This design was run with modified .lib files in place of the original ASAP7 PDK's. Gate delays, capacitances and power were changed (see the excerpt below), so these are not the results of the original ASAP7. The PDK's .lef, .gds and wire RC files are unchanged.

File: src/rtl/rf_pkg.sv
// Shared constants for the register-file write-port arbiter.
package rf_pkg;
  localparam int DATA_W    = 16;
  localparam int REG_SEL_W = 3;
  localparam int NUM_REGS  = 1 << REG_SEL_W;

  localparam logic REQ_A = 1'b0;
  localparam logic REQ_B = 1'b1;
endpackage

File: src/rtl/rf_wr_arb_if.sv
// Requester handshakes plus register-file write controls for rf_wr_arb.
interface rf_wr_arb_if;
  import rf_pkg::*;

  logic                 a_req;
  logic [REG_SEL_W-1:0] a_sel;
  logic [DATA_W-1:0]    a_data;
  logic                 a_ack;
  logic                 b_req;
  logic [REG_SEL_W-1:0] b_sel;
  logic [DATA_W-1:0]    b_data;
  logic                 b_ack;
  logic                 rf_write;
  logic [REG_SEL_W-1:0] rf_writeregsel;
  logic [DATA_W-1:0]    rf_writedata;
  logic [NUM_REGS-1:0]  pend;
  logic                 err;

  modport master (
    output a_req, a_sel, a_data, b_req, b_sel, b_data,
    input  a_ack, b_ack, rf_write, rf_writeregsel, rf_writedata, pend, err
  );

  modport slave (
    input  a_req, a_sel, a_data, b_req, b_sel, b_data,
    output a_ack, b_ack, rf_write, rf_writeregsel, rf_writedata, pend, err
  );
endinterface

File: src/rtl/rf_wr_buf.sv
// One-entry holding buffer in front of the shared write port.
module rf_wr_buf
  import rf_pkg::*;
(
  input  logic                 clk,
  input  logic                 rst,
  input  logic                 accept_i,
  input  logic                 grant_i,
  input  logic [REG_SEL_W-1:0] sel_i,
  input  logic [DATA_W-1:0]    data_i,
  output logic                 full_o,
  output logic [REG_SEL_W-1:0] sel_o,
  output logic [DATA_W-1:0]    data_o
);

  logic                 full_q, full_d;
  logic [REG_SEL_W-1:0] sel_q, sel_d;
  logic [DATA_W-1:0]    data_q, data_d;

  // Accept wins over grant so a granted entry can be replaced in the same cycle.
  always_comb begin
    full_d = full_q;
    sel_d  = sel_q;
    data_d = data_q;
    if (accept_i) begin
      full_d = 1'b1;
      sel_d  = sel_i;
      data_d = data_i;
    end else if (grant_i) begin
      full_d = 1'b0;
    end
  end

  always_ff @(posedge clk or negedge rst) begin
    if (!rst) begin
      full_q <= 1'b0;
      sel_q  <= '0;
      data_q <= '0;
    end else begin
      full_q <= full_d;
      sel_q  <= sel_d;
      data_q <= data_d;
    end
  end

  assign full_o = full_q;
  assign sel_o  = sel_q;
  assign data_o = data_q;

endmodule

File: src/rtl/rf_wr_arb.sv
// Oldest-first / round-robin arbiter for two writers sharing one register-file
// write port, with registered write controls, pending mask and collision flag.
module rf_wr_arb
  import rf_pkg::*;
(
  input  logic        clk,
  input  logic        rst,
  rf_wr_arb_if.slave  bus
);

  logic                 full_a, full_b;
  logic [REG_SEL_W-1:0] sel_a, sel_b;
  logic [DATA_W-1:0]    data_a, data_b;
  logic                 grant_a, grant_b, tie_break;
  logic                 acc_a, acc_b;

  logic                 rr_q, rr_d;
  logic                 a_older_q, a_older_d;
  logic                 tie_q, tie_d;
  logic                 err_q, err_d;
  logic                 wr_q, wr_d;
  logic [REG_SEL_W-1:0] wsel_q, wsel_d;
  logic [DATA_W-1:0]    wdata_q, wdata_d;
  logic [NUM_REGS-1:0]  pend_w;

  rf_wr_buf u_buf_a (
    .clk(clk), .rst(rst), .accept_i(acc_a), .grant_i(grant_a),
    .sel_i(bus.a_sel), .data_i(bus.a_data),
    .full_o(full_a), .sel_o(sel_a), .data_o(data_a)
  );

  rf_wr_buf u_buf_b (
    .clk(clk), .rst(rst), .accept_i(acc_b), .grant_i(grant_b),
    .sel_i(bus.b_sel), .data_i(bus.b_data),
    .full_o(full_b), .sel_o(sel_b), .data_o(data_b)
  );

  always_comb begin
    grant_a   = 1'b0;
    grant_b   = 1'b0;
    tie_break = 1'b0;
    if (full_a && full_b) begin
      if (tie_q) begin
        tie_break = 1'b1;
        grant_a   = (rr_q == REQ_A);
        grant_b   = (rr_q == REQ_B);
      end else begin
        grant_a = a_older_q;
        grant_b = !a_older_q;
      end
    end else begin
      grant_a = full_a;
      grant_b = full_b;
    end
  end

  assign bus.a_ack = !full_a || grant_a;
  assign bus.b_ack = !full_b || grant_b;
  assign acc_a     = bus.a_req && bus.a_ack;
  assign acc_b     = bus.b_req && bus.b_ack;

  // A lone accept makes the other (still-buffered) entry the older one.
  always_comb begin
    rr_d      = tie_break ? !rr_q : rr_q;
    a_older_d = a_older_q;
    tie_d     = tie_q;
    if (acc_a && acc_b) begin
      tie_d = 1'b1;
    end else if (acc_a) begin
      tie_d     = 1'b0;
      a_older_d = 1'b0;
    end else if (acc_b) begin
      tie_d     = 1'b0;
      a_older_d = 1'b1;
    end
    err_d   = acc_a && acc_b && (bus.a_sel == bus.b_sel);
    wr_d    = grant_a || grant_b;
    wsel_d  = wsel_q;
    wdata_d = wdata_q;
    if (grant_a) begin
      wsel_d  = sel_a;
      wdata_d = data_a;
    end else if (grant_b) begin
      wsel_d  = sel_b;
      wdata_d = data_b;
    end
  end

  always_ff @(posedge clk or negedge rst) begin
    if (!rst) begin
      rr_q      <= REQ_A;
      a_older_q <= 1'b0;
      tie_q     <= 1'b0;
      err_q     <= 1'b0;
      wr_q      <= 1'b0;
      wsel_q    <= '0;
      wdata_q   <= '0;
    end else begin
      rr_q      <= rr_d;
      a_older_q <= a_older_d;
      tie_q     <= tie_d;
      err_q     <= err_d;
      wr_q      <= wr_d;
      wsel_q    <= wsel_d;
      wdata_q   <= wdata_d;
    end
  end

  always_comb begin
    pend_w = '0;
    for (int i = 0; i < NUM_REGS; i++) begin
      pend_w[i] = (full_a && (sel_a == REG_SEL_W'(i))) ||
                  (full_b && (sel_b == REG_SEL_W'(i))) ||
                  (wr_q && (wsel_q == REG_SEL_W'(i)));
    end
  end

  assign bus.rf_write       = wr_q;
  assign bus.rf_writeregsel = wsel_q;
  assign bus.rf_writedata   = wdata_q;
  assign bus.pend           = pend_w;
  assign bus.err            = err_q;

endmodule

File: src/flat_wrapper.sv
// flat-port wrapper written by rule: the top's interface ports become plain ports
module rf_wr_arb_flat import rf_pkg::*;
  (clk, rst, bus_a_req, bus_a_sel, bus_a_data, bus_b_req, bus_b_sel, bus_b_data, bus_a_ack, bus_b_ack, bus_rf_write, bus_rf_writeregsel, bus_rf_writedata, bus_pend, bus_err);
  rf_wr_arb_if bus_i ();
  input  logic clk;
  input  logic rst;
  input wire logic [$bits(bus_i.a_req)-1:0] bus_a_req;
  input wire logic [$bits(bus_i.a_sel)-1:0] bus_a_sel;
  input wire logic [$bits(bus_i.a_data)-1:0] bus_a_data;
  input wire logic [$bits(bus_i.b_req)-1:0] bus_b_req;
  input wire logic [$bits(bus_i.b_sel)-1:0] bus_b_sel;
  input wire logic [$bits(bus_i.b_data)-1:0] bus_b_data;
  output wire logic [$bits(bus_i.a_ack)-1:0] bus_a_ack;
  output wire logic [$bits(bus_i.b_ack)-1:0] bus_b_ack;
  output wire logic [$bits(bus_i.rf_write)-1:0] bus_rf_write;
  output wire logic [$bits(bus_i.rf_writeregsel)-1:0] bus_rf_writeregsel;
  output wire logic [$bits(bus_i.rf_writedata)-1:0] bus_rf_writedata;
  output wire logic [$bits(bus_i.pend)-1:0] bus_pend;
  output wire logic [$bits(bus_i.err)-1:0] bus_err;
  assign bus_i.a_req = bus_a_req;
  assign bus_i.a_sel = bus_a_sel;
  assign bus_i.a_data = bus_a_data;
  assign bus_i.b_req = bus_b_req;
  assign bus_i.b_sel = bus_b_sel;
  assign bus_i.b_data = bus_b_data;
  assign bus_a_ack = bus_i.a_ack;
  assign bus_b_ack = bus_i.b_ack;
  assign bus_rf_write = bus_i.rf_write;
  assign bus_rf_writeregsel = bus_i.rf_writeregsel;
  assign bus_rf_writedata = bus_i.rf_writedata;
  assign bus_pend = bus_i.pend;
  assign bus_err = bus_i.err;
  rf_wr_arb u_core (.clk(clk), .rst(rst), .bus(bus_i));
endmodule
File: config.mk
export PLATFORM = asap7
export DESIGN_NAME = rf_wr_arb_flat
export DESIGN_NICKNAME = d
export VERILOG_FILES = /design/src/rtl/rf_pkg.sv /design/src/rtl/rf_wr_arb_if.sv /design/src/rtl/rf_wr_buf.sv /design/src/rtl/rf_wr_arb.sv /design/src/flat_wrapper.sv
export SDC_FILE = /design/constraint.sdc
export NUM_CORES = 1
export LEC_CHECK = 0
export BUFFER_PORTS_ARGS = -buffer_cell BUFx4_ASAP7_75t_R
export CAP_MARGIN = 25
export CORE_ASPECT_RATIO = 0.8
export CORE_MARGIN = 2
export CORE_UTILIZATION = 56
export CORNER = WC
export DETAILED_ROUTE_END_ITERATION = 16
export HOLD_SLACK_MARGIN = 3.0
export PLACE_DENSITY = 0.78
export SETUP_SLACK_MARGIN = 40.0
export SLEW_MARGIN = 25
export SYNTH_ARGS = -nofsm -noshare
export SYNTH_HDL_FRONTEND = slang
export SYNTH_SLANG_ARGS = --single-unit
export WC_NLDM_LIB_FILES = /design/modified/asap7sc7p5t_AO_RVT_SS_nldm_211120.lib /design/modified/asap7sc7p5t_INVBUF_RVT_SS_nldm_220122.lib /design/modified/asap7sc7p5t_OA_RVT_SS_nldm_211120.lib /design/modified/asap7sc7p5t_SIMPLE_RVT_SS_nldm_211120.lib /design/modified/asap7sc7p5t_SEQ_RVT_SS_nldm_220123.lib
File: constraint.sdc
# times in ps, capacitances in fF
create_clock -name clk -period 760 [get_ports clk]
set_input_delay 76 -clock clk [delete_from_list [all_inputs] [get_ports clk]]
set_output_delay 76 -clock clk [all_outputs]
set_load 2 [all_outputs]
File: asap7_excerpts/config.mk
# From asap7/config.mk (excerpt)
# A value set with ?= is a default, which the design's own settings replace.
export DONT_USE_CELLS          = *x1p*_ASAP7* *xp*_ASAP7*
export DONT_USE_CELLS          += SDF* ICG*
export IO_PLACER_H             ?= M4
export IO_PLACER_V             ?= M5
export PLACE_DENSITY ?= 0.60
export MIN_ROUTING_LAYER       ?= M2
export MIN_CLK_ROUTING_LAYER   ?= M4
export MAX_ROUTING_LAYER       ?= M7
File: asap7_excerpts/tech.lef
# From asap7/lef/asap7_tech_1x_201209.lef (excerpt)
LAYER M1
  TYPE ROUTING ;
  DIRECTION VERTICAL ;
  PITCH 0.036 ;
  WIDTH 0.018 ;
END M1
LAYER M2
  TYPE ROUTING ;
  DIRECTION HORIZONTAL ;
  WIDTH 0.018 ;
  PITCH 0.045 0.036 ;
END M2
LAYER M3
  TYPE ROUTING ;
  DIRECTION VERTICAL ;
  PITCH 0.036 ;
  WIDTH 0.018 ;
END M3
LAYER M4
  TYPE ROUTING ;
  DIRECTION HORIZONTAL ;
  PITCH 0.048 ;
  WIDTH 0.024 ;
END M4
LAYER M5
  TYPE ROUTING ;
  DIRECTION VERTICAL ;
  PITCH 0.048 ;
  WIDTH 0.024 ;
END M5
LAYER M6
  TYPE ROUTING ;
  DIRECTION HORIZONTAL ;
  PITCH 0.064 ;
  WIDTH 0.032 ;
END M6
LAYER M7
  TYPE ROUTING ;
  DIRECTION VERTICAL ;
  PITCH 0.064 ;
  WIDTH 0.032 ;
  TYPE ROUTING ;
  DIRECTION VERTICAL ;
END M7
# From asap7/lef/asap7sc7p5t_28_R_1x_220121a.lef (excerpt)
SITE asap7sc7p5t
  CLASS CORE ;
  SIZE 0.054 BY 0.270 ;
END asap7sc7p5t
File: asap7_excerpts/setRC.tcl
# From asap7/setRC.tcl (excerpt)
# kohm/um and fF/um, for estimates until the routed wires are extracted.
set_layer_rc -layer M2 -resistance 4.62311E-02 -capacitance 1.84542E-01
set_layer_rc -layer M3 -resistance 3.63251E-02 -capacitance 1.53955E-01
set_layer_rc -layer M4 -resistance 2.03083E-02 -capacitance 1.89434E-01
set_layer_rc -layer M5 -resistance 1.93005E-02 -capacitance 1.71593E-01
set_layer_rc -layer M6 -resistance 1.18619E-02 -capacitance 1.76146E-01
set_layer_rc -layer M7 -resistance 1.25311E-02 -capacitance 1.47030E-01
set_wire_rc -signal -resistance 3.23151E-02 -capacitance 1.73323E-01
set_wire_rc -clock -resistance 5.13971E-02 -capacitance 1.44549E-01
File: asap7_excerpts/modified/cells.lib
/* modified .lib (not the original values) */
/* An excerpt, not the whole library; the values are the modified ones that the flow read. Cells:
   for some kinds of gate, the type with the most total area after synthesis of the first run. It
   also covers part of the worst setup path after layout of the first run. Delay tables are given
   for some arcs of that path, cut to the rows and columns near its slews and loads. Of an arc's
   conditions, only those that set its delay on the path are kept. The other tables are samples, cut
   to their first index points. Units and nominal conditions, the same in each file, are given once.
   Other cells, attributes and tables are omitted. */
/* /design/modified/asap7sc7p5t_AO_RVT_SS_nldm_211120.lib (modified) */
library (asap7sc7p5t_AO_RVT_SS_nldm_211120) {
  delay_model : table_lookup;
  capacitive_load_unit (1,ff);
  leakage_power_unit : "1pW";
  time_unit : "1ps";
  voltage_unit : "1V";
  nom_voltage : 0.63;
  lu_table_template (delay_template_7x7_x1) {
    variable_1 : input_net_transition;
    variable_2 : total_output_net_capacitance;
  }
  power_lut_template (power_template_7x7_x1) {
    variable_1 : input_transition_time;
    variable_2 : total_output_net_capacitance;
  }
  cell (AO221x1_ASAP7_75t_R) {
    area : 0.1458;
    leakage_power () {
      value : 1133.43;
    }
    pin (Y) {
      direction : output;
      function : "(A1 * A2) + (B1 * B2) + (C)";
      timing () {
        related_pin : "A1";
        timing_sense : positive_unate;
        timing_type : combinational;
        cell_rise (delay_template_7x7_x1) {
          index_1 ("5, 10");
          index_2 ("0.72, 1.44");
          values ( \
            "41.2737, 47.7469", \
            "42.8877, 49.3753" \
          );
        }
      }
      internal_power () {
        related_pin : "C";
        when : "(!A1 * !A2 * !B1 * !B2)";
        rise_power (power_template_7x7_x1) {
          index_1 ("5, 10, 20");
          index_2 ("0.72, 1.44, 2.88");
          values ( \
            "0.0675313, 0.0698614, 0.0719498", \
            "0.0664589, 0.0688469, 0.0710139", \
            "0.0639793, 0.065985, 0.0680964" \
          );
        }
      }
    }
    pin (A1) {
      direction : input;
      capacitance : 0.5071;
      rise_capacitance : 0.50381;
      fall_capacitance : 0.5071;
    }
    pin (A2) {
      direction : input;
      capacitance : 0.469415;
      rise_capacitance : 0.46836;
      fall_capacitance : 0.469415;
    }
    pin (B1) {
      direction : input;
      capacitance : 0.561041;
      rise_capacitance : 0.560912;
      fall_capacitance : 0.561041;
    }
    pin (B2) {
      direction : input;
      capacitance : 0.523231;
      rise_capacitance : 0.523231;
      fall_capacitance : 0.518485;
    }
    pin (C) {
      direction : input;
      capacitance : 0.519558;
      rise_capacitance : 0.514698;
      fall_capacitance : 0.519558;
    }
  }
}
/* /design/modified/asap7sc7p5t_INVBUF_RVT_SS_nldm_220122.lib (modified) */
library (asap7sc7p5t_INVBUF_RVT_SS_nldm_211120) {
  lu_table_template (delay_template_7x7_x1) {
    variable_1 : input_net_transition;
    variable_2 : total_output_net_capacitance;
  }
  power_lut_template (power_template_7x7_x1) {
    variable_1 : input_transition_time;
    variable_2 : total_output_net_capacitance;
  }
  cell (BUFx6f_ASAP7_75t_R) {
    area : 0.1458;
    leakage_power () {
      value : 7355.02;
    }
    pin (Y) {
      direction : output;
      function : "A";
      timing () {
        related_pin : "A";
        timing_sense : positive_unate;
        timing_type : combinational;
        cell_fall (delay_template_7x7_x1) {
          index_1 ("10, 20");
          index_2 ("2.88, 5.76");
          values ( \
            "43.8124, 49.5526", \
            "49.8382, 55.693" \
          );
        }
      }
    }
    pin (A) {
      direction : input;
      capacitance : 1.43263;
      rise_capacitance : 1.43263;
      fall_capacitance : 1.43107;
    }
  }
  cell (INVx1_ASAP7_75t_R) {
    area : 0.04374;
    leakage_power () {
      value : 608.156;
    }
    pin (Y) {
      direction : output;
      function : "!A";
      internal_power () {
        related_pin : "A";
        rise_power (power_template_7x7_x1) {
          index_1 ("5, 10, 20");
          index_2 ("0.72, 1.44, 2.88");
          values ( \
            "0.0661561, 0.0671774, 0.0679034", \
            "0.0642649, 0.0657206, 0.0665764", \
            "0.062098, 0.0631044, 0.0641769" \
          );
        }
      }
    }
    pin (A) {
      direction : input;
      capacitance : 0.630855;
      rise_capacitance : 0.630855;
      fall_capacitance : 0.630142;
    }
  }
  cell (INVx3_ASAP7_75t_R) {
    area : 0.0729;
    pin (Y) {
      direction : output;
      function : "!A";
      timing () {
        related_pin : "A";
        timing_sense : negative_unate;
        timing_type : combinational;
        cell_fall (delay_template_7x7_x1) {
          index_1 ("5, 10, 20");
          index_2 ("1.44, 2.88");
          values ( \
            "7.48365, 10.1823", \
            "9.58701, 12.1869", \
            "12.6796, 16.2572" \
          );
        }
      }
    }
    pin (A) {
      direction : input;
      capacitance : 1.78997;
      rise_capacitance : 1.78997;
      fall_capacitance : 1.78738;
    }
  }
}
/* /design/modified/asap7sc7p5t_OA_RVT_SS_nldm_211120.lib (modified) */
library (asap7sc7p5t_OA_RVT_SS_nldm_211120) {
  lu_table_template (delay_template_7x7_x1) {
    variable_1 : input_net_transition;
    variable_2 : total_output_net_capacitance;
  }
  cell (OA21x2_ASAP7_75t_R) {
    area : 0.10206;
    leakage_power () {
      value : 2296.03;
    }
    pin (Y) {
      direction : output;
      function : "(A1 * B) + (A2 * B)";
    }
    pin (A1) {
      direction : input;
      capacitance : 0.682297;
      rise_capacitance : 0.67608;
      fall_capacitance : 0.682297;
    }
    pin (A2) {
      direction : input;
      capacitance : 0.722089;
      rise_capacitance : 0.722089;
      fall_capacitance : 0.721053;
    }
    pin (B) {
      direction : input;
      capacitance : 0.707039;
      rise_capacitance : 0.707039;
      fall_capacitance : 0.698978;
    }
  }
  cell (OA33x2_ASAP7_75t_R) {
    area : 0.1458;
    pin (Y) {
      direction : output;
      function : "(A1 * B1) + (A1 * B2) + (A1 * B3) + (A2 * B1) + (A2 * B2) + (A2 * B3) + (A3 * B1) + (A3 * B2) + (A3 * B3)";
      timing () {
        related_pin : "B3";
        timing_sense : positive_unate;
        timing_type : combinational;
        when : "(A1 * !A2 * !A3 * !B1 * !B2)";
        cell_rise (delay_template_7x7_x1) {
          index_1 ("40, 80");
          index_2 ("1.44, 2.88");
          values ( \
            "53.879, 60.9338", \
            "67.2848, 74.5085" \
          );
        }
      }
    }
    pin (A1) {
      direction : input;
      capacitance : 0.632375;
      rise_capacitance : 0.632374;
      fall_capacitance : 0.632375;
    }
    pin (A2) {
      direction : input;
      capacitance : 0.594886;
      rise_capacitance : 0.594886;
      fall_capacitance : 0.593096;
    }
    pin (A3) {
      direction : input;
      capacitance : 0.67697;
      rise_capacitance : 0.67697;
      fall_capacitance : 0.667479;
    }
    pin (B1) {
      direction : input;
      capacitance : 0.674754;
      rise_capacitance : 0.668942;
      fall_capacitance : 0.674754;
    }
    pin (B2) {
      direction : input;
      capacitance : 0.648517;
      rise_capacitance : 0.643821;
      fall_capacitance : 0.648517;
    }
    pin (B3) {
      direction : input;
      capacitance : 0.722561;
      rise_capacitance : 0.722561;
      fall_capacitance : 0.722114;
    }
  }
}
/* /design/modified/asap7sc7p5t_SIMPLE_RVT_SS_nldm_211120.lib (modified) */
library (asap7sc7p5t_SIMPLE_RVT_SS_nldm_211120) {
  lu_table_template (delay_template_7x7_x1) {
    variable_1 : input_net_transition;
    variable_2 : total_output_net_capacitance;
  }
  cell (AND2x4_ASAP7_75t_R) {
    area : 0.1458;
    pin (Y) {
      direction : output;
      function : "(A * B)";
      timing () {
        related_pin : "A";
        timing_sense : positive_unate;
        timing_type : combinational;
        cell_rise (delay_template_7x7_x1) {
          index_1 ("10, 20, 40");
          index_2 ("2.88, 5.76");
          values ( \
            "37.4496, 44.7503", \
            "40.8259, 48.1221", \
            "47.0789, 54.3785" \
          );
        }
      }
    }
    pin (A) {
      direction : input;
      capacitance : 0.876588;
      rise_capacitance : 0.876588;
      fall_capacitance : 0.858605;
    }
    pin (B) {
      direction : input;
      capacitance : 0.841683;
      rise_capacitance : 0.841187;
      fall_capacitance : 0.841683;
    }
  }
  cell (AND3x1_ASAP7_75t_R) {
    area : 0.08748;
    leakage_power () {
      value : 1854.59;
    }
    pin (Y) {
      direction : output;
      function : "(A * B * C)";
    }
    pin (A) {
      direction : input;
      capacitance : 0.504775;
      rise_capacitance : 0.503282;
      fall_capacitance : 0.504775;
    }
    pin (B) {
      direction : input;
      capacitance : 0.470242;
      rise_capacitance : 0.470242;
      fall_capacitance : 0.461825;
    }
    pin (C) {
      direction : input;
      capacitance : 0.469516;
      rise_capacitance : 0.469516;
      fall_capacitance : 0.459472;
    }
  }
  cell (NAND2x1_ASAP7_75t_R) {
    area : 0.08748;
    leakage_power () {
      value : 1030.1;
    }
    pin (Y) {
      direction : output;
      function : "(!A) + (!B)";
      timing () {
        related_pin : "A";
        timing_sense : negative_unate;
        timing_type : combinational;
        cell_rise (delay_template_7x7_x1) {
          index_1 ("5, 10");
          index_2 ("0.72, 1.44, 2.88");
          values ( \
            "24.003, 31.614, 46.5153", \
            "26.6395, 34.3159, 49.279" \
          );
        }
      }
    }
    pin (A) {
      direction : input;
      capacitance : 0.832409;
      rise_capacitance : 0.832409;
      fall_capacitance : 0.803178;
    }
    pin (B) {
      direction : input;
      capacitance : 0.832;
      rise_capacitance : 0.831917;
      fall_capacitance : 0.832;
    }
  }
  cell (NOR2x1_ASAP7_75t_R) {
    area : 0.08748;
    leakage_power () {
      value : 1230.8;
    }
    pin (Y) {
      direction : output;
      function : "(!A * !B)";
      timing () {
        related_pin : "A";
        timing_sense : negative_unate;
        timing_type : combinational;
        cell_fall (delay_template_7x7_x1) {
          index_1 ("80, 160, 320");
          index_2 ("1.44, 2.88, 5.76");
          values ( \
            "66.0972, 83.6337, 111.388", \
            "91.8148, 116.481, 154.144", \
            "128.724, 162.248, 214.514" \
          );
        }
      }
    }
    pin (A) {
      direction : input;
      capacitance : 1.08124;
      rise_capacitance : 1.05006;
      fall_capacitance : 1.08124;
    }
    pin (B) {
      direction : input;
      capacitance : 1.099;
      rise_capacitance : 1.099;
      fall_capacitance : 1.09702;
    }
  }
  cell (OR2x2_ASAP7_75t_R) {
    area : 0.08748;
    leakage_power () {
      value : 2493.56;
    }
    pin (Y) {
      direction : output;
      function : "(A) + (B)";
      timing () {
        related_pin : "A";
        timing_sense : positive_unate;
        timing_type : combinational;
        cell_rise (delay_template_7x7_x1) {
          index_1 ("5, 10, 20");
          index_2 ("1.44, 2.88, 5.76");
          values ( \
            "46.6483, 56.137, 73.3107", \
            "50.0157, 59.4954, 76.7232", \
            "56.3962, 65.8515, 83.0379" \
          );
        }
      }
    }
    pin (A) {
      direction : input;
      capacitance : 0.572371;
      rise_capacitance : 0.562218;
      fall_capacitance : 0.572371;
    }
    pin (B) {
      direction : input;
      capacitance : 0.589053;
      rise_capacitance : 0.589053;
      fall_capacitance : 0.587836;
    }
  }
  cell (TIEHIx1_ASAP7_75t_R) {
    area : 0.04374;
    leakage_power () {
      value : 1.34294;
    }
    pin (H) {
      direction : output;
      function : "1";
    }
  }
  cell (XNOR2x2_ASAP7_75t_R) {
    area : 0.16038;
    leakage_power () {
      value : 2886.36;
    }
    pin (Y) {
      direction : output;
      function : "(A * B) + (!A * !B)";
      timing () {
        related_pin : "A";
        timing_sense : positive_unate;
        timing_type : combinational;
        when : "B";
        cell_rise (delay_template_7x7_x1) {
          index_1 ("5, 10");
          index_2 ("1.44, 2.88, 5.76");
          values ( \
            "38.3488, 45.4261, 57.6544", \
            "39.9403, 47.0201, 59.2496" \
          );
        }
      }
    }
    pin (A) {
      direction : input;
      capacitance : 0.811972;
      rise_capacitance : 0.811239;
      fall_capacitance : 0.811972;
    }
    pin (B) {
      direction : input;
      capacitance : 0.772912;
      rise_capacitance : 0.772912;
      fall_capacitance : 0.696283;
    }
  }
}
/* /design/modified/asap7sc7p5t_SEQ_RVT_SS_nldm_220123.lib (modified) */
library (asap7sc7p5t_SEQ_RVT_SS_nldm_220123) {
  lu_table_template (delay_template_7x7) {
    variable_1 : input_net_transition;
    variable_2 : total_output_net_capacitance;
  }
  power_lut_template (passive_power_template_7x1) {
    variable_1 : input_transition_time;
  }
  cell (DFFASRHQNx1_ASAP7_75t_R) {
    area : 0.37908;
    leakage_power () {
      value : 3243.56;
    }
    pin (QN) {
      direction : output;
      function : "IQN";
      timing () {
        related_pin : "CLK";
        timing_sense : non_unate;
        timing_type : rising_edge;
        cell_rise (delay_template_7x7) {
          index_1 ("20, 40, 80, 160");
          index_2 ("5.76, 11.52");
          values ( \
            "203.618, 266.849", \
            "214.909, 278.241", \
            "232.679, 295.995", \
            "257.775, 321.09" \
          );
        }
      }
    }
    pin (CLK) {
      direction : input;
      capacitance : 0.386244;
      rise_capacitance : 0.386244;
      fall_capacitance : 0.385722;
      internal_power () {
        when : "(!D * !RESETN * !SETN * !QN)";
        rise_power (passive_power_template_7x1) {
          index_1 ("5, 10, 20");
          values ( \
            "0.191041, 0.189626, 0.187385" \
          );
        }
      }
    }
    pin (D) {
      direction : input;
      capacitance : 0.469752;
      rise_capacitance : 0.469752;
      fall_capacitance : 0.464307;
    }
    pin (RESETN) {
      direction : input;
      capacitance : 0.626582;
      rise_capacitance : 0.626582;
      fall_capacitance : 0.623949;
    }
    pin (SETN) {
      direction : input;
      capacitance : 0.913505;
      rise_capacitance : 0.913505;
      fall_capacitance : 0.913051;
    }
    ff (IQN,IQNN) {
      clear : "!SETN";
      clocked_on : "CLK";
      next_state : "!D";
      preset : "!RESETN";
    }
  }
}
Results with the modified .lib:
Use of the excerpt's cells after synthesis of the first run
{ "synth_cell_usage": {"columns": ["cell", "n", "total_area_um2"], "rows": [
  ["DFFASRHQNx1", 64, 24.261],
  ["INVx1", 70, 3.062],
  ["AO221x1", 18, 2.624],
  ["OA21x2", 20, 2.041],
  ["NAND2x1", 23, 2.012],
  ["AND3x1", 12, 1.050],
  ["BUFx6f", 6, 0.875],
  ["OR2x2", 7, 0.612],
  ["XNOR2x2", 3, 0.481],
  ["NOR2x1", 5, 0.437],
  ["OA33x2", 2, 0.292],
  ["AND2x4", 1, 0.146],
  ["TIEHIx1", 1, 0.044],
  ["other types (24)", 101, 11.372],
  ["total", 333, 49.310]
]} }

Worst setup path after layout of the first run, arc by arc
Extracted parasitics: loads include the wires, and delays are computed at the effective capacitance, not at the whole load.
{ "layout_launch": {"kind": "register to output", "launch_clk_at_ps": 181.0} }
{ "layout_path_arcs": {"columns": ["cell", "arc", "edge_in_out", "wire_delay_in_ps", "input_transition_ps", "output_load_fF", "cell_delay_ps", "t_out_ps"], "rows": [
  ["DFFASRHQNx1", "CLK to QN", "rise to rise", 0.0, 71.6, 6.05, 231.9, 412.9],
  ["NOR2x1", "A to Y", "rise to fall", 0.7, 174.4, 2.53, 114.3, 527.9],
  ["INVx1", "A to Y", "fall to rise", 0.2, 116.5, 1.61, 48.9, 577.0],
  ["OA33x2", "B3 to Y", "rise to rise", 0.2, 60.6, 1.10, 59.0, 636.2],
  ["AND2x4", "A to Y", "rise to rise", 0.1, 27.0, 1.87, 40.4, 676.7],
  ["INVx3", "A to Y", "rise to fall", 0.2, 19.4, 1.50, 12.6, 689.5],
  ["BUFx6f", "A to Y", "fall to fall", 0.1, 11.8, 2.32, 43.7, 733.3]
]} }
{ "layout_path_end": {"arrival_ps": 733.6, "required_time_ps": 684.0, "slack_ps": -49.6} }

Results with the modified .lib:
==> tab_implementation.tex, run 1 <==
\begin{tabular}{lr}
\hline
Metric & Value \\
\hline
\multicolumn{2}{l}{\textbf{Synth}} \\
\quad Largest family of logic cells by synthesized area & compound AO/OA/AOI/OAI gates \\
\quad Number of instances in the synthesized netlist & between 300 and 400 \\
\quad Netlist area before placement & just under 50 um\^{}2 \\
\quad Fraction of registers with async set or reset after synthesis & 1.00 \\
\quad Fraction of the mapped netlist area in compound gates & 0.264 \\
\quad Cell type with the largest total area after synthesis & DFFASRHQNx1\_ASAP7\_75t\_R \\
\quad Post-synthesis simple-gate area fraction & 0.123 \\
\quad Post-synthesis share of cell area spent on full adders, half adders and majority gates & 0 \\
\quad Number of register bits inferred by synthesis & between 60 and 70 \\
\quad Leading post-synthesis cells by cell area & DFFASRHQNx1\_ASAP7\_75t\_R (49\%), INVx1\_ASAP7\_75t\_R (6.2\%), AO221x1\_ASAP7\_75t\_R (5.3\%) \\
\quad Count of yosys warnings during synthesis & 1 \\
\quad Part of the Yosys area used for sequential elements & 0.492 \\
\quad XOR/XNOR share of the synthesized area & 0.0130 \\
\quad Commonest register cell after synthesis & DFFASRHQNx1\_ASAP7\_75t\_R \\
\quad Yosys top cell area share & 0.492 \\
\quad Number of distinct library cells after synthesis & 37 \\
\quad Avg Cell Area, Syn & 0.148 um\^{}2 \\
\multicolumn{2}{l}{\textbf{Route}} \\
\quad Post-detailed-route count of antenna-violating nets & 0 \\
\quad DRC marker count from the first detailed-route iteration & between 100 and 150 \\
\quad Post-route M2 wirelength & around 380 um \\
\quad Routed length per placed instance & between 1.5 and 2 um \\
\quad WL final & 1190 um \\
\quad M4 Routed Length & around 130 um \\
\quad Remaining DRCs & 0 \\
\quad Number of detailed-routing iterations run before antenna repair & 4 \\
\quad Uppermost layer routed & M5 \\
\quad Routed vias & roughly 4000 \\
\quad Routed vias/inst & 6.46 \\
\quad M3 Wirelength & 625 um \\
\multicolumn{2}{l}{\textbf{Clocking}} \\
\quad TritonCTS clock tree & built \\
\quad Clock latency of the later-clocked register in the worst-skew pair & 185 ps \\
\quad Sinks on Clock Net & 64 \\
\quad Clk slew on worst S/H paths & roughly 84 ps \\
\quad Deepest clock path buffer count & 2 \\
\quad CTS Buf Count & 9 \\
\quad Root cell of the clock tree & BUFx2\_ASAP7\_75t\_R \\
\quad Number of H-tree levels & 3 \\
\multicolumn{2}{l}{\textbf{Timing}} \\
\quad Transition at the pin with the smallest max-transition slack & approximately 220 ps \\
\quad Final critical-path setup slack & -49.6 ps \\
\quad Max Clk Rate & between 1 and 1.5 GHz \\
\quad RSZ-0062 raised after global routing & yes \\
\quad Total negative slack & -544 ps \\
\quad Setup violation total in the final timing report & 19 \\
\quad Period minus WS final & 810 ps \\
\quad Worst-case clock skew & about 17 ps \\
\quad Crit share post-route & 1.07 \\
\quad Fin. max-slew vios & 0 \\
\quad Number of endpoints with negative hold slack in the final report & 0 \\
\quad Worst slew margin & 0.307 \\
\multicolumn{2}{l}{\textbf{Worst hold path}} \\
\quad Number of cells traversed by the worst hold path & 3 \\
\quad Sink of the worst hold path & u\_core.u\_buf\_b.data\_o[1] \\
\quad Path class of the lowest-slack min-delay path & input port to register \\
\quad Launch instance of the worst min-delay path & bus\_b\_req \\
\multicolumn{2}{l}{\textbf{Layout}} \\
\quad Fill cells & just under 400 \\
\quad Commonest non-fill, non-tap cell in the layout & BUFx2\_ASAP7\_75t\_R \\
\quad Layout-stage area growth over the synthesis result & 40.3\% \\
\quad Count of nets after finishing & approximately 600 \\
\quad Sequential cell area in the final layout & around 24 um\^{}2 \\
\quad Share of layout cells above drive strength 1 & 0.461 \\
\quad Multi-input combinational cell area & 20.3 um\^{}2 \\
\quad Diode count & 0 \\
\quad Highest-count cells in the layout ignoring fill and taps & BUFx2\_ASAP7\_75t\_R (99), INVx1\_ASAP7\_75t\_R (69), DFFASRHQNx1\_ASAP7\_75t\_R (64), TIEHIx1\_ASAP7\_75t\_R (64), BUFx4\_ASAP7\_75t\_R (62) \\
\quad Non-filler cells in the finished layout & $\sim$620 \\
\multicolumn{2}{l}{\textbf{Critical path}} \\
\quad Crit Reg-Reg Endpoint & u\_core.u\_buf\_b.data\_o[8] \\
\quad Launch instance of the worst register-to-register path & u\_core.u\_buf\_b.full\_o \\
\quad Kind of end point of the critical path & output port \\
\quad Data required time at the worst endpoint & between 600 and 700 ps \\
\quad Critical Setup Path Class & register to output port \\
\quad Slack of the worst reg-to-reg path & -28 ps \\
\quad Category of the worst setup path launch point & register \\
\quad Arrival time of data at the critical path endpoint & roughly 730 ps \\
\quad CP max FO & 6 \\
\quad R2R cell count & 7 \\
\multicolumn{2}{l}{\textbf{Outcome}} \\
\quad Status & finished with violations \\
\quad Violations in the final reports & negative setup slack \\
\multicolumn{2}{l}{\textbf{GRT}} \\
\quad Overall routing resource usage & 0.0808 \\
\quad Vias in the first global route & about 3800 \\
\quad First-pass GRT wire length & about 1900 um \\
\quad Maximum number of pins on one net before global-route repair & between 40 and 50 \\
\quad Aggregate global routing overflow & 0 \\
\multicolumn{2}{l}{\textbf{Run}} \\
\quad Max-Cap Viols & 0 \\
\multicolumn{2}{l}{\textbf{Floorplan}} \\
\quad Ports placed on the boundary & 73 \\
\quad Initial core utilization & 0.584 \\
\quad Y dimension of the die & between 10 and 15 um \\
\quad Rows & 30 \\
\quad Area of the placeable core & 84.4 um\^{}2 \\
\quad DIE AREA & 180 um\^{}2 \\
\quad Die Width & 14.5 um \\
\multicolumn{2}{l}{\textbf{Place}} \\
\quad IO buf count & between 70 and 80 \\
\quad Estimated wirelength of the detail-placed design & $\sim$790 um \\
\quad Minimum setup slack after placement & $\sim$110 ps \\
\quad Final weighted congestion of routability-driven global placement & 0.545 \\
\quad Number of instances in the placed design & 516 \\
\multicolumn{2}{l}{\textbf{Power}} \\
\quad Pwr dens & about 4500 mW/mm\^{}2 \\
\quad Largest vdd supply drop & 2.37 mV \\
\quad Standby leakage power & 0.702 uW \\
\hline
\end{tabular}
## logic make-up (layout without fill, tap and decap cells)
family                 after synthesis  in the layout
buffers and inverters               90            258
AO/OA/AOI/OAI                      111            111
flip-flops                          64             64
AND/OR/NAND/NOR                     63             63
other                                1             64
XOR/XNOR                             4              4
## flip-flops by register name, indices dropped and copies added (netlist names)
register	count
u_core.u_buf_a.sel_o	3
u_core.a_older_q	1
u_core.u_buf_b.full_o	1
u_core.bus.rf_write	1
u_core.u_buf_a.full_o	1
u_core.u_buf_a.data_o	16
u_core.u_buf_b.data_o	16
u_core.tie_q	1
u_core.u_buf_b.sel_o	3
u_core.bus.rf_writedata	16
u_core.bus.err	1
u_core.rr_q	1
u_core.bus.rf_writeregsel	3
## cell usage after synthesis (3+ instances only)
cell type,count
AO21x1_ASAP7_75t_R,19
AO33x2_ASAP7_75t_R,6
AO21x2_ASAP7_75t_R,10
OA21x2_ASAP7_75t_R,20
AND3x1_ASAP7_75t_R,12
BUFx3_ASAP7_75t_R,5
BUFx2_ASAP7_75t_R,4
XNOR2x2_ASAP7_75t_R,3
AO22x1_ASAP7_75t_R,12
NAND2x1_ASAP7_75t_R,23
AO221x1_ASAP7_75t_R,18
NAND2x2_ASAP7_75t_R,3
AOI21x1_ASAP7_75t_R,19
INVx1_ASAP7_75t_R,70
NOR2x1_ASAP7_75t_R,5
DFFASRHQNx1_ASAP7_75t_R,64
OR2x2_ASAP7_75t_R,7
AND2x2_ASAP7_75t_R,5
BUFx6f_ASAP7_75t_R,6
## routing by layer
| layer | vias up | global-route usage |
|---|---|---|
| M7 | - | 0 |
| M3 | 278 | 0.175 |
| M4 | 53 | 0.0281 |
| M5 | 0 | 0.0282 |
| M2 | 2193 | 0.162 |
| M6 | 0 | 0 |
| M1 | 1510 | - |
## worst max path at each step
| stage | cells after the start | endpoint | start | slack (ps) |
|---|---|---|---|---|
| after floorplan | 6 | bus_pend[7] | u_core.u_buf_a.full_o | 132 |
| after global placement | 5 | u_core.bus.rf_writedata[15] | u_core.u_buf_a.full_o | 116 |
| after detailed placement | 5 | u_core.bus.rf_writedata[15] | u_core.u_buf_a.full_o | 106 |
| after CTS | 6 | bus_pend[7] | u_core.u_buf_b.full_o | -49 |
| after global routing | 6 | bus_pend[7] | u_core.u_buf_b.full_o | -83 |
| final | 6 | bus_pend[7] | u_core.u_buf_b.full_o | -50 |
## stage by stage
| stage | hold WS (ps) | instance area, um^2 | util | total power (uW) |
|---|---|---|---|---|
| 4_1_cts | 12.0 | 68.4 | 0.810 | 311 |
| 2_1_floorplan | 30.0 | 52.1 | - | 218 |
| 3_5_place_dp | 134 | 59.7 | 0.708 | 260 |
| 3_3_place_gp | 134 | 59.7 | 0.708 | 258 |
| 6_report | 15.4 | 69.2 | 0.820 | 315 |
| 5_1_grt | 3.20 | 69.2 | 0.820 | 327 |
## area by class of cell
class	count	area share
tie cells	64	0.0405
clock buffers	11	0.0137
clock inverters	4	0.00316
repair buffers	171	0.226
well taps	60	0.0253
multi-input cells	178	0.294
flip-flops and latches	64	0.351
inverters	72	0.0468
## where the power goes
group          switching [uW]  total (uW)  internal, uW
Clock                    25.5        38.3          12.8
Sequential               21.6         119          97.8
Combinational            80.7         157          75.7
## timing repair
item / in CTS / in global routing
hold buffers: 84 / 0
setup buffers: 7 / 2
hold endpoints to repair: 84 / 0
pin swaps: 13 / 26
endpoints found under the setup margin: 10 / 45
gates cloned: 0 / 0
## critical path, cell delays in order (launching register included)
cell                     delay [ps]
DFFASRHQNx1_ASAP7_75t_R         232
NOR2x1_ASAP7_75t_R              114
INVx1_ASAP7_75t_R                49
OA33x2_ASAP7_75t_R               59
AND2x4_ASAP7_75t_R               40
INVx3_ASAP7_75t_R                13
BUFx6f_ASAP7_75t_R               44
(Power assumes the default switching activity.)
==> run 2, diff against run 1 <==
--- a/config.mk
+++ b/config.mk
@@ -5,7 +5,7 @@
 export SDC_FILE = /design/constraint.sdc
 export NUM_CORES = 1
 export LEC_CHECK = 0
-export BUFFER_PORTS_ARGS = -buffer_cell BUFx4_ASAP7_75t_R
+export BUFFER_PORTS_ARGS = -buffer_cell BUFx2_ASAP7_75t_R
 export CAP_MARGIN = 25
 export CORE_ASPECT_RATIO = 0.8
 export CORE_MARGIN = 2
Results with the modified .lib:
==> run 2 against run 1 <==
  * Count of clock-buffer cells in the layout up 1
  * Sequential power about the same
  * Register-to-register slack better by 67 ps
  * Clock skew increased by 0.48 ps
  * Critical path type unchanged
  * Global-route usage up 0.62 points
  * Non-clock buffer count up 56
  * Utilization up 3.6 points
  * Largest cell class unchanged
  * Fmax decreased by 2.0%
  * Total power up 3.3%
  * Highest routed layer unchanged
  * Worst setup slack worse by 16 ps
  * Sequential cell count is the same
  * The flow still finishes with violations (negative setup slack)
==> tab_implementation.tex, run 2 (synthesis gave the netlist of run 1 again) <==
\begin{tabular}{lr}
\hline
Metric & Value \\
\hline
\multicolumn{2}{l}{\textbf{Outcome}} \\
\quad Status & finished with violations \\
\quad Violations in the final reports & negative setup slack \\
\multicolumn{2}{l}{\textbf{Clocking}} \\
\quad TritonCTS clock tree & built \\
\quad Root cell of the clock tree & BUFx2\_ASAP7\_75t\_R \\
\quad Number of H-tree levels & 3 (unchanged) \\
\quad Clk slew on worst S/H paths & 93 ps (+8 ps) \\
\quad Sinks on Clock Net & 64 (unchanged) \\
\quad CTS Buf Count & 9 (unchanged) \\
\quad Deepest clock path buffer count & 2 (unchanged) \\
\quad Clock latency of the later-clocked register in the worst-skew pair & 192 ps (+7 ps) \\
\multicolumn{2}{l}{\textbf{Critical path}} \\
\quad CP max FO & 4 (-2) \\
\quad Arrival time of data at the critical path endpoint & 750 ps (+16 ps) \\
\quad Critical Setup Path Class & register to output port \\
\quad Data required time at the worst endpoint & 684 ps (about the same) \\
\quad Kind of end point of the critical path & output port \\
\quad Category of the worst setup path launch point & register \\
\quad Slack of the worst reg-to-reg path & 39 ps (+67 ps) \\
\multicolumn{2}{l}{\textbf{Timing}} \\
\quad Final hold slack & 15.8 ps (+0.407 ps) \\
\quad Setup violation total in the final timing report & 10 (-9) \\
\quad Worst-case clock skew & 17.1 ps (+0.478 ps) \\
\quad Max Clk Rate & 1.21 GHz (-2.0\%) \\
\quad Fin. max-slew vios & 0 (unchanged) \\
\quad Worst slew margin & 0.346 (+0.0398) \\
\quad RSZ-0062 raised after global routing & yes \\
\quad Final critical-path setup slack & -65.9 ps (-16.3 ps) \\
\quad Transition at the pin with the smallest max-transition slack & 209 ps (-12.7 ps) \\
\quad Number of endpoints with negative hold slack in the final report & 0 (unchanged) \\
\quad Period minus WS final & 826 ps (+16.3 ps) \\
\quad Crit share post-route & 1.09 (+0.0215) \\
\multicolumn{2}{l}{\textbf{Power}} \\
\quad Cell Int Power & 187 uW (+0.52\%) \\
\quad Sequential share of power & 0.367 (-0.013) \\
\quad Largest vdd supply drop & 2.45 mV (+3.4\%) \\
\quad Switching power total & 137 uW (+7.4\%) \\
\quad Sum of internal, switching and leakage power & 325 uW (+3.3\%) \\
\quad Clock share of power & 0.147 (+0.025) \\
\quad Standby leakage power & 0.718 uW (+2.4\%) \\
\quad Pwr dens & 4500 mW/mm\^{}2 (-1.0\%) \\
\quad Gate power share & 0.486 (-0.013) \\
\quad Fraction of power spent switching nets & 0.422 (+0.0159) \\
\multicolumn{2}{l}{\textbf{Route}} \\
\quad Post-route M2 wirelength & 420 um (+9.4\%) \\
\quad Routed length per placed instance & 2.06 um (+7.6\%) \\
\quad Number of detailed-routing iterations run before antenna repair & 4 (unchanged) \\
\quad WL final & 1410 um (+18\%) \\
\quad Post-detailed-route count of antenna-violating nets & 0 (unchanged) \\
\quad DRC marker count from the first detailed-route iteration & 112 (-10\%) \\
\quad M3 Wirelength & 697 um (+12\%) \\
\quad Routed vias/inst & 6.81 (+5.3\%) \\
\quad Remaining DRCs & 0 (unchanged) \\
\quad M4 Routed Length & 222 um (+75\%) \\
\quad Routed vias & 4662 (+16\%) \\
\multicolumn{2}{l}{\textbf{Floorplan}} \\
\quad Ports placed on the boundary & 73 (unchanged) \\
\quad Rows & 30 (unchanged) \\
\quad DIE AREA & 180 um\^{}2 (unchanged) \\
\quad Die Width & 14.5 um (unchanged) \\
\quad Area of the placeable core & 84.4 um\^{}2 (unchanged) \\
\quad Initial core utilization & 0.584 (unchanged) \\
\quad Y dimension of the die & 12.4 um (unchanged) \\
\multicolumn{2}{l}{\textbf{Run}} \\
\quad Max-Cap Viols & 0 (unchanged) \\
\multicolumn{2}{l}{\textbf{Place}} \\
\quad Final weighted congestion of routability-driven global placement & 0.555 (+1.8\%) \\
\quad Estimated wirelength of the detail-placed design & 789 um (-0.19\%) \\
\quad IO buf count & 72 (unchanged) \\
\multicolumn{2}{l}{\textbf{Layout}} \\
\quad Highest-count cells in the layout ignoring fill and taps & BUFx2\_ASAP7\_75t\_R (210), INVx1\_ASAP7\_75t\_R (64), DFFASRHQNx1\_ASAP7\_75t\_R (64), TIEHIx1\_ASAP7\_75t\_R (64), NAND2x1\_ASAP7\_75t\_R (21) \\
\quad Share of layout cells above drive strength 1 & 0.518 (+0.0574) \\
\quad Diode count & 0 (unchanged) \\
\quad Layout-stage area growth over the synthesis result & 46.4\% \\
\quad Commonest non-fill, non-tap cell in the layout & BUFx2\_ASAP7\_75t\_R \\
\quad Multi-input combinational cell area & 20.9 um\^{}2 (+2.7\%) \\
\quad Sequential cell area in the final layout & 24.3 um\^{}2 (unchanged) \\
\quad Fill cells & 329 (-17\%) \\
\quad Count of nets after finishing & 662 (+10\%) \\
\multicolumn{2}{l}{\textbf{GRT}} \\
\quad First-pass GRT wire length & 2020 um (+8.2\%) \\
\quad Maximum number of pins on one net before global-route repair & 41 (-4.7\%) \\
\quad Aggregate global routing overflow & 0 (unchanged) \\
\quad Vias in the first global route & 4039 (+7.4\%) \\
\quad Overall routing resource usage & 0.0870 (+0.00621) \\
\multicolumn{2}{l}{\textbf{Worst hold path}} \\
\quad Path class of the lowest-slack min-delay path & input port to register \\
\hline
\end{tabular}
## run 2: cell types whose count changed in the layout (fill, tap and decap cells not counted), moves of 3 or more
cell                 previous run  this run
BUFx2_ASAP7_75t_R              99       210
BUFx3_ASAP7_75t_R               4        15
BUFx4_ASAP7_75t_R              62         1
INVx1_ASAP7_75t_R              69        64
INVx2_ASAP7_75t_R               5         8
NAND2x1_ASAP7_75t_R            16        21
NAND2x2_ASAP7_75t_R            10         5
NOR2x1_ASAP7_75t_R              5         2
NOR2x2_ASAP7_75t_R              1         5
## run 2: power groups by stage
stage	Combinational (uW)	Sequential [uW]	Clock, uW
5_1_grt	165	121	50.5
2_1_floorplan	100	118	0
6_report	158	119	47.9
4_1_cts	146	119	48.1
3_3_place_gp	127	121	0
3_5_place_dp	129	121	0
## run 2: worst max-delay path, cell delays in order (launching register included)
cell	delay, ps
DFFASRHQNx1_ASAP7_75t_R	212
BUFx3_ASAP7_75t_R	99
NOR2x2_ASAP7_75t_R	50
INVx2_ASAP7_75t_R	29
OA33x2_ASAP7_75t_R	72
AND2x4_ASAP7_75t_R	46
INVx3_ASAP7_75t_R	13
BUFx6f_ASAP7_75t_R	40
## run 2: final timing paths
path | from | cells past startpoint | to
max | u_core.u_buf_b.full_o | 7 | bus_pend[7]
min | bus_b_req | 4 | u_core.u_buf_b.data_o[15]
max reg2reg | u_core.tie_q | 5 | u_core.u_buf_b.data_o[7]
min reg2reg | u_core.u_buf_a.data_o[7] | 2 | u_core.bus.rf_writedata[7]
max in group asynchronous | rst | 4 | u_core.bus.rf_writedata[13]
min in group asynchronous | rst | 4 | u_core.u_buf_a.data_o[12]
## run 2: area by class of cell
cell class | count | share of cell area
inverter | 72 | 0.0454
clock buffer | 12 | 0.0176
sequential | 64 | 0.336
tap | 60 | 0.0242
tie | 64 | 0.0388
timing repair buffer | 227 | 0.245
clock inverter | 4 | 0.00424
multi-input combinational | 182 | 0.289
## run 2: metrics by stage
step	util	cell area [um^2]	std cells	setup slack (ps)	setup TNS, ps
floorplan	-	52.1	396	132	0
global placement	0.683	57.7	518	82.2	0
detailed placement	0.683	57.7	518	63.8	0
CTS	0.822	69.4	658	-62.1	-390
global route	0.855	72.2	685	-87.3	-704
finish	0.855	72.2	685	-65.9	-465
## run 2: what timing repair did
| action | 4_1_cts | 5_1_grt |
|---|---|---|
| hold endpoints to repair | 83 | 8 |
| pin swaps | 19 | 9 |
| hold buffers | 110 | 10 |
| endpoints found under the setup margin | 10 | 39 |
| cloned | 1 | 4 |
| setup buffers | 13 | 12 |
## run 2: metal layers
metal | share of wire | vias up | track usage
M1 | - | 1640 | -
M2 | 0.30 | 2489 | 0.186
M3 | 0.49 | 469 | 0.179
M4 | 0.16 | 64 | 0.0329
M5 | 0.048 | 0 | 0.0254
M6 | 0 | 0 | 0
M7 | 0 | - | 0
==> run 3, diff against run 2 <==
--- a/config.mk
+++ b/config.mk
@@ -15,6 +15,7 @@
 export HOLD_SLACK_MARGIN = 3.0
 export PLACE_DENSITY = 0.78
 export SETUP_SLACK_MARGIN = 40.0
+export SKIP_LAST_GASP = 1
 export SLEW_MARGIN = 25
 export SYNTH_ARGS = -nofsm -noshare
 export SYNTH_HDL_FRONTEND = slang
Results with the modified .lib:
==> run 3 against run 2 <==
  * The flow still finishes with violations (negative setup slack)
  * Total power about the same
  * First-iteration DRC count rose by 12%
  * Die area unchanged
  * Sequential cell count did not move
  * Sequential share of layout area is 0.14 points higher
  * Worst setup slack worse by 9.1 ps
  * Hold slack worse by 4.8 ps
  * Wire length grew 0.21%
  * Clock power up 0.8%
  * Combinational power is essentially flat
==> tab_implementation.tex, run 3 (synthesis gave the netlist of run 1 again) <==
\begin{tabular}{lr}
\hline
Metric & Value \\
\hline
\multicolumn{2}{l}{\textbf{Outcome}} \\
\quad Status & finished with violations \\
\quad Violations in the final reports & negative setup slack \\
\multicolumn{2}{l}{\textbf{Critical path}} \\
\quad Slack of the worst reg-to-reg path & 16 ps (-23 ps) \\
\quad Arrival time of data at the critical path endpoint & 759 ps (+9 ps) \\
\quad CP cell instances & BUFx3 > NOR2x2 > INVx2 > OA33x2 > AND2x4 > INVx3 > BUFx6f \\
\quad CP max FO & 4 (unchanged) \\
\quad Critical path's slowest cell & DFFASRHQNx1\_ASAP7\_75t\_R \\
\quad Crit path largest cell delay & 214 ps (+2 ps) \\
\quad Category of the worst setup path launch point & register \\
\quad Crit Reg-Reg Endpoint & u\_core.u\_buf\_a.data\_o[12] \\
\quad Data required time at the worst endpoint & 684 ps (about the same) \\
\quad Launch instance of the worst register-to-register path & u\_core.u\_buf\_b.full\_o \\
\quad Critical Setup Path Class & register to output port \\
\quad Kind of end point of the critical path & output port \\
\quad R2R cell count & 8 (+3) \\
\multicolumn{2}{l}{\textbf{Route}} \\
\quad WL final & 1410 um (+0.21\%) \\
\quad Remaining DRCs & 0 (unchanged) \\
\quad Routed vias/inst & 6.74 (-0.98\%) \\
\quad Routed length per placed instance & 2.07 um (+0.65\%) \\
\quad Routed vias & 4596 (-1.4\%) \\
\quad Number of detailed-routing iterations run before antenna repair & 4 (unchanged) \\
\quad DRC marker count from the first detailed-route iteration & 125 (+12\%) \\
\quad Post-detailed-route count of antenna-violating nets & 0 (unchanged) \\
\multicolumn{2}{l}{\textbf{Floorplan}} \\
\quad Ports placed on the boundary & 73 (unchanged) \\
\quad Die Width & 14.5 um (unchanged) \\
\quad Area of the placeable core & 84.4 um\^{}2 (unchanged) \\
\quad DIE AREA & 180 um\^{}2 (unchanged) \\
\quad Rows & 30 (unchanged) \\
\quad Initial core utilization & 0.584 (unchanged) \\
\quad Y dimension of the die & 12.4 um (unchanged) \\
\multicolumn{2}{l}{\textbf{Timing}} \\
\quad Final critical-path setup slack & -75.1 ps (-9.14 ps) \\
\quad Number of endpoints with negative hold slack in the final report & 0 (unchanged) \\
\quad Crit share post-route & 1.10 (+0.0120) \\
\quad RSZ-0062 raised after global routing & yes \\
\quad Worst-case clock skew & 17.3 ps (+0.159 ps) \\
\quad Total negative slack & -471 ps (-5.86 ps) \\
\quad Max Clk Rate & 1.20 GHz (-1.1\%) \\
\quad Final hold slack & 11.0 ps (-4.80 ps) \\
\quad Worst slew margin & 0.326 (-0.0198) \\
\quad Transition at the pin with the smallest max-transition slack & 216 ps (+6.34 ps) \\
\quad Fin. max-slew vios & 0 (unchanged) \\
\quad Setup violation total in the final timing report & 9 (-1) \\
\quad Period minus WS final & 835 ps (+9.14 ps) \\
\multicolumn{2}{l}{\textbf{GRT}} \\
\quad First-pass GRT wire length & 2030 um (+0.49\%) \\
\quad Overall routing resource usage & 0.0873 (+0.000274) \\
\quad Vias in the first global route & 4048 (+0.22\%) \\
\quad Aggregate global routing overflow & 0 (unchanged) \\
\quad Maximum number of pins on one net before global-route repair & 41 (unchanged) \\
\multicolumn{2}{l}{\textbf{Layout}} \\
\quad Commonest non-fill, non-tap cell in the layout & BUFx2\_ASAP7\_75t\_R \\
\quad Layout-stage area growth over the synthesis result & 45.8\% \\
\quad Non-filler cells in the finished layout & 682 (-0.44\%) \\
\quad Core Util, Final & 0.852 (-0.00345) \\
\quad Count of nets after finishing & 659 (-0.45\%) \\
\quad Highest-count cells in the layout ignoring fill and taps & BUFx2\_ASAP7\_75t\_R (206), INVx1\_ASAP7\_75t\_R (64), DFFASRHQNx1\_ASAP7\_75t\_R (64), TIEHIx1\_ASAP7\_75t\_R (64), NAND2x1\_ASAP7\_75t\_R (21) \\
\quad Diode count & 0 (unchanged) \\
\quad Share of layout cells above drive strength 1 & 0.516 (-0.00232) \\
\multicolumn{2}{l}{\textbf{Place}} \\
\quad Final weighted congestion of routability-driven global placement & 0.555 (unchanged) \\
\quad Number of instances in the placed design & 518 (unchanged) \\
\quad IO buf count & 72 (unchanged) \\
\quad Estimated wirelength of the detail-placed design & 789 um (unchanged) \\
\multicolumn{2}{l}{\textbf{Worst hold path}} \\
\quad Sink of the worst hold path & u\_core.u\_buf\_b.sel\_o[2] \\
\quad Path class of the lowest-slack min-delay path & input port to register \\
\quad Launch instance of the worst min-delay path & bus\_b\_sel[2] \\
\quad Number of cells traversed by the worst hold path & 4 (unchanged) \\
\multicolumn{2}{l}{\textbf{Clocking}} \\
\quad Deepest clock path buffer count & 2 (unchanged) \\
\quad Clk slew on worst S/H paths & 89 ps (-4 ps) \\
\quad Number of H-tree levels & 3 (unchanged) \\
\quad Root cell of the clock tree & BUFx2\_ASAP7\_75t\_R \\
\quad Clock latency of the later-clocked register in the worst-skew pair & 193 ps (about the same) \\
\quad TritonCTS clock tree & built \\
\quad Sinks on Clock Net & 64 (unchanged) \\
\quad CTS Buf Count & 9 (unchanged) \\
\multicolumn{2}{l}{\textbf{Power}} \\
\quad Standby leakage power & 0.718 uW (about the same) \\
\quad Pwr dens & 4520 mW/mm\^{}2 (+0.32\%) \\
\quad Sum of internal, switching and leakage power & 325 uW (about the same) \\
\quad Largest vdd supply drop & 2.22 mV (-9.3\%) \\
\multicolumn{2}{l}{\textbf{Run}} \\
\quad Max-Cap Viols & 0 (unchanged) \\
\hline
\end{tabular}
## run 3: worst max path at each step
stage / start / to / slack, ps / depth (start not counted)
finish: u_core.u_buf_b.full_o / bus_pend[7] / -75 / 7
global route: u_core.u_buf_b.full_o / bus_pend[7] / -96 / 7
CTS: u_core.u_buf_b.full_o / bus_pend[7] / -62 / 7
detailed placement: u_core.u_buf_a.full_o / u_core.u_buf_a.data_o[4] / 64 / 5
global placement: u_core.u_buf_a.full_o / bus_pend[3] / 82 / 7
floorplan: u_core.u_buf_a.full_o / bus_pend[7] / 132 / 6
## run 3: final cells by class
class,instances,area [um^2]
Clock buffer,12,1.27
Clock inverter,4,0.306
Tap cell,60,1.75
Inverter,72,3.28
Timing Repair Buffer,225,17.6
Multi-Input combinational cell,181,20.6
Sequential cell,64,24.3
Tie cell,64,2.80
Fill cell,352,12.5
## run 3: per-layer routing
layer / vias to the layer above / routed length (um) / GRT usage / part of all wire
M1: 1631 / - / - / -
M2: 2434 / 432 / 0.189 / 0.31
M3: 475 / 703 / 0.176 / 0.50
M4: 56 / 216 / 0.0344 / 0.15
M5: 0 / 59 / 0.0272 / 0.042
M6: 0 / 0 / 0 / 0
M7: - / 0 / 0 / 0
## run 3: what timing repair did
action	CTS	global route
hold endpoints to repair	83	8
pin swaps	11	9
hold buffers	110	10
setup buffers	13	9
gates cloned	1	3
endpoints found under the setup margin	10	55
## run 3: power breakdown
part | internal [uW] | leakage (uW) | switching (uW) | total (uW)
combinational | 69.9 | 0.558 | 86.5 | 157
sequential | 97.8 | 0.128 | 21.6 | 120
clock | 19.4 | 0.0315 | 28.9 | 48.3
## run 3: critical path: cells and delay by family, from the launching register on
kind	cells	cell delay (ps)
AND/OR/NAND/NOR	2	97
flip-flops	1	214
buffers and inverters	4	185
AO/OA/AOI/OAI	1	72
## run 3: metrics by stage
step                      cell area [um^2]  setup slack [ps]
after floorplan                       52.1               132
after global placement                57.7              82.2
after detailed placement              57.7              63.8
after CTS                             69.2             -62.1
after global routing                  71.9             -95.7
final                                 71.9             -75.1
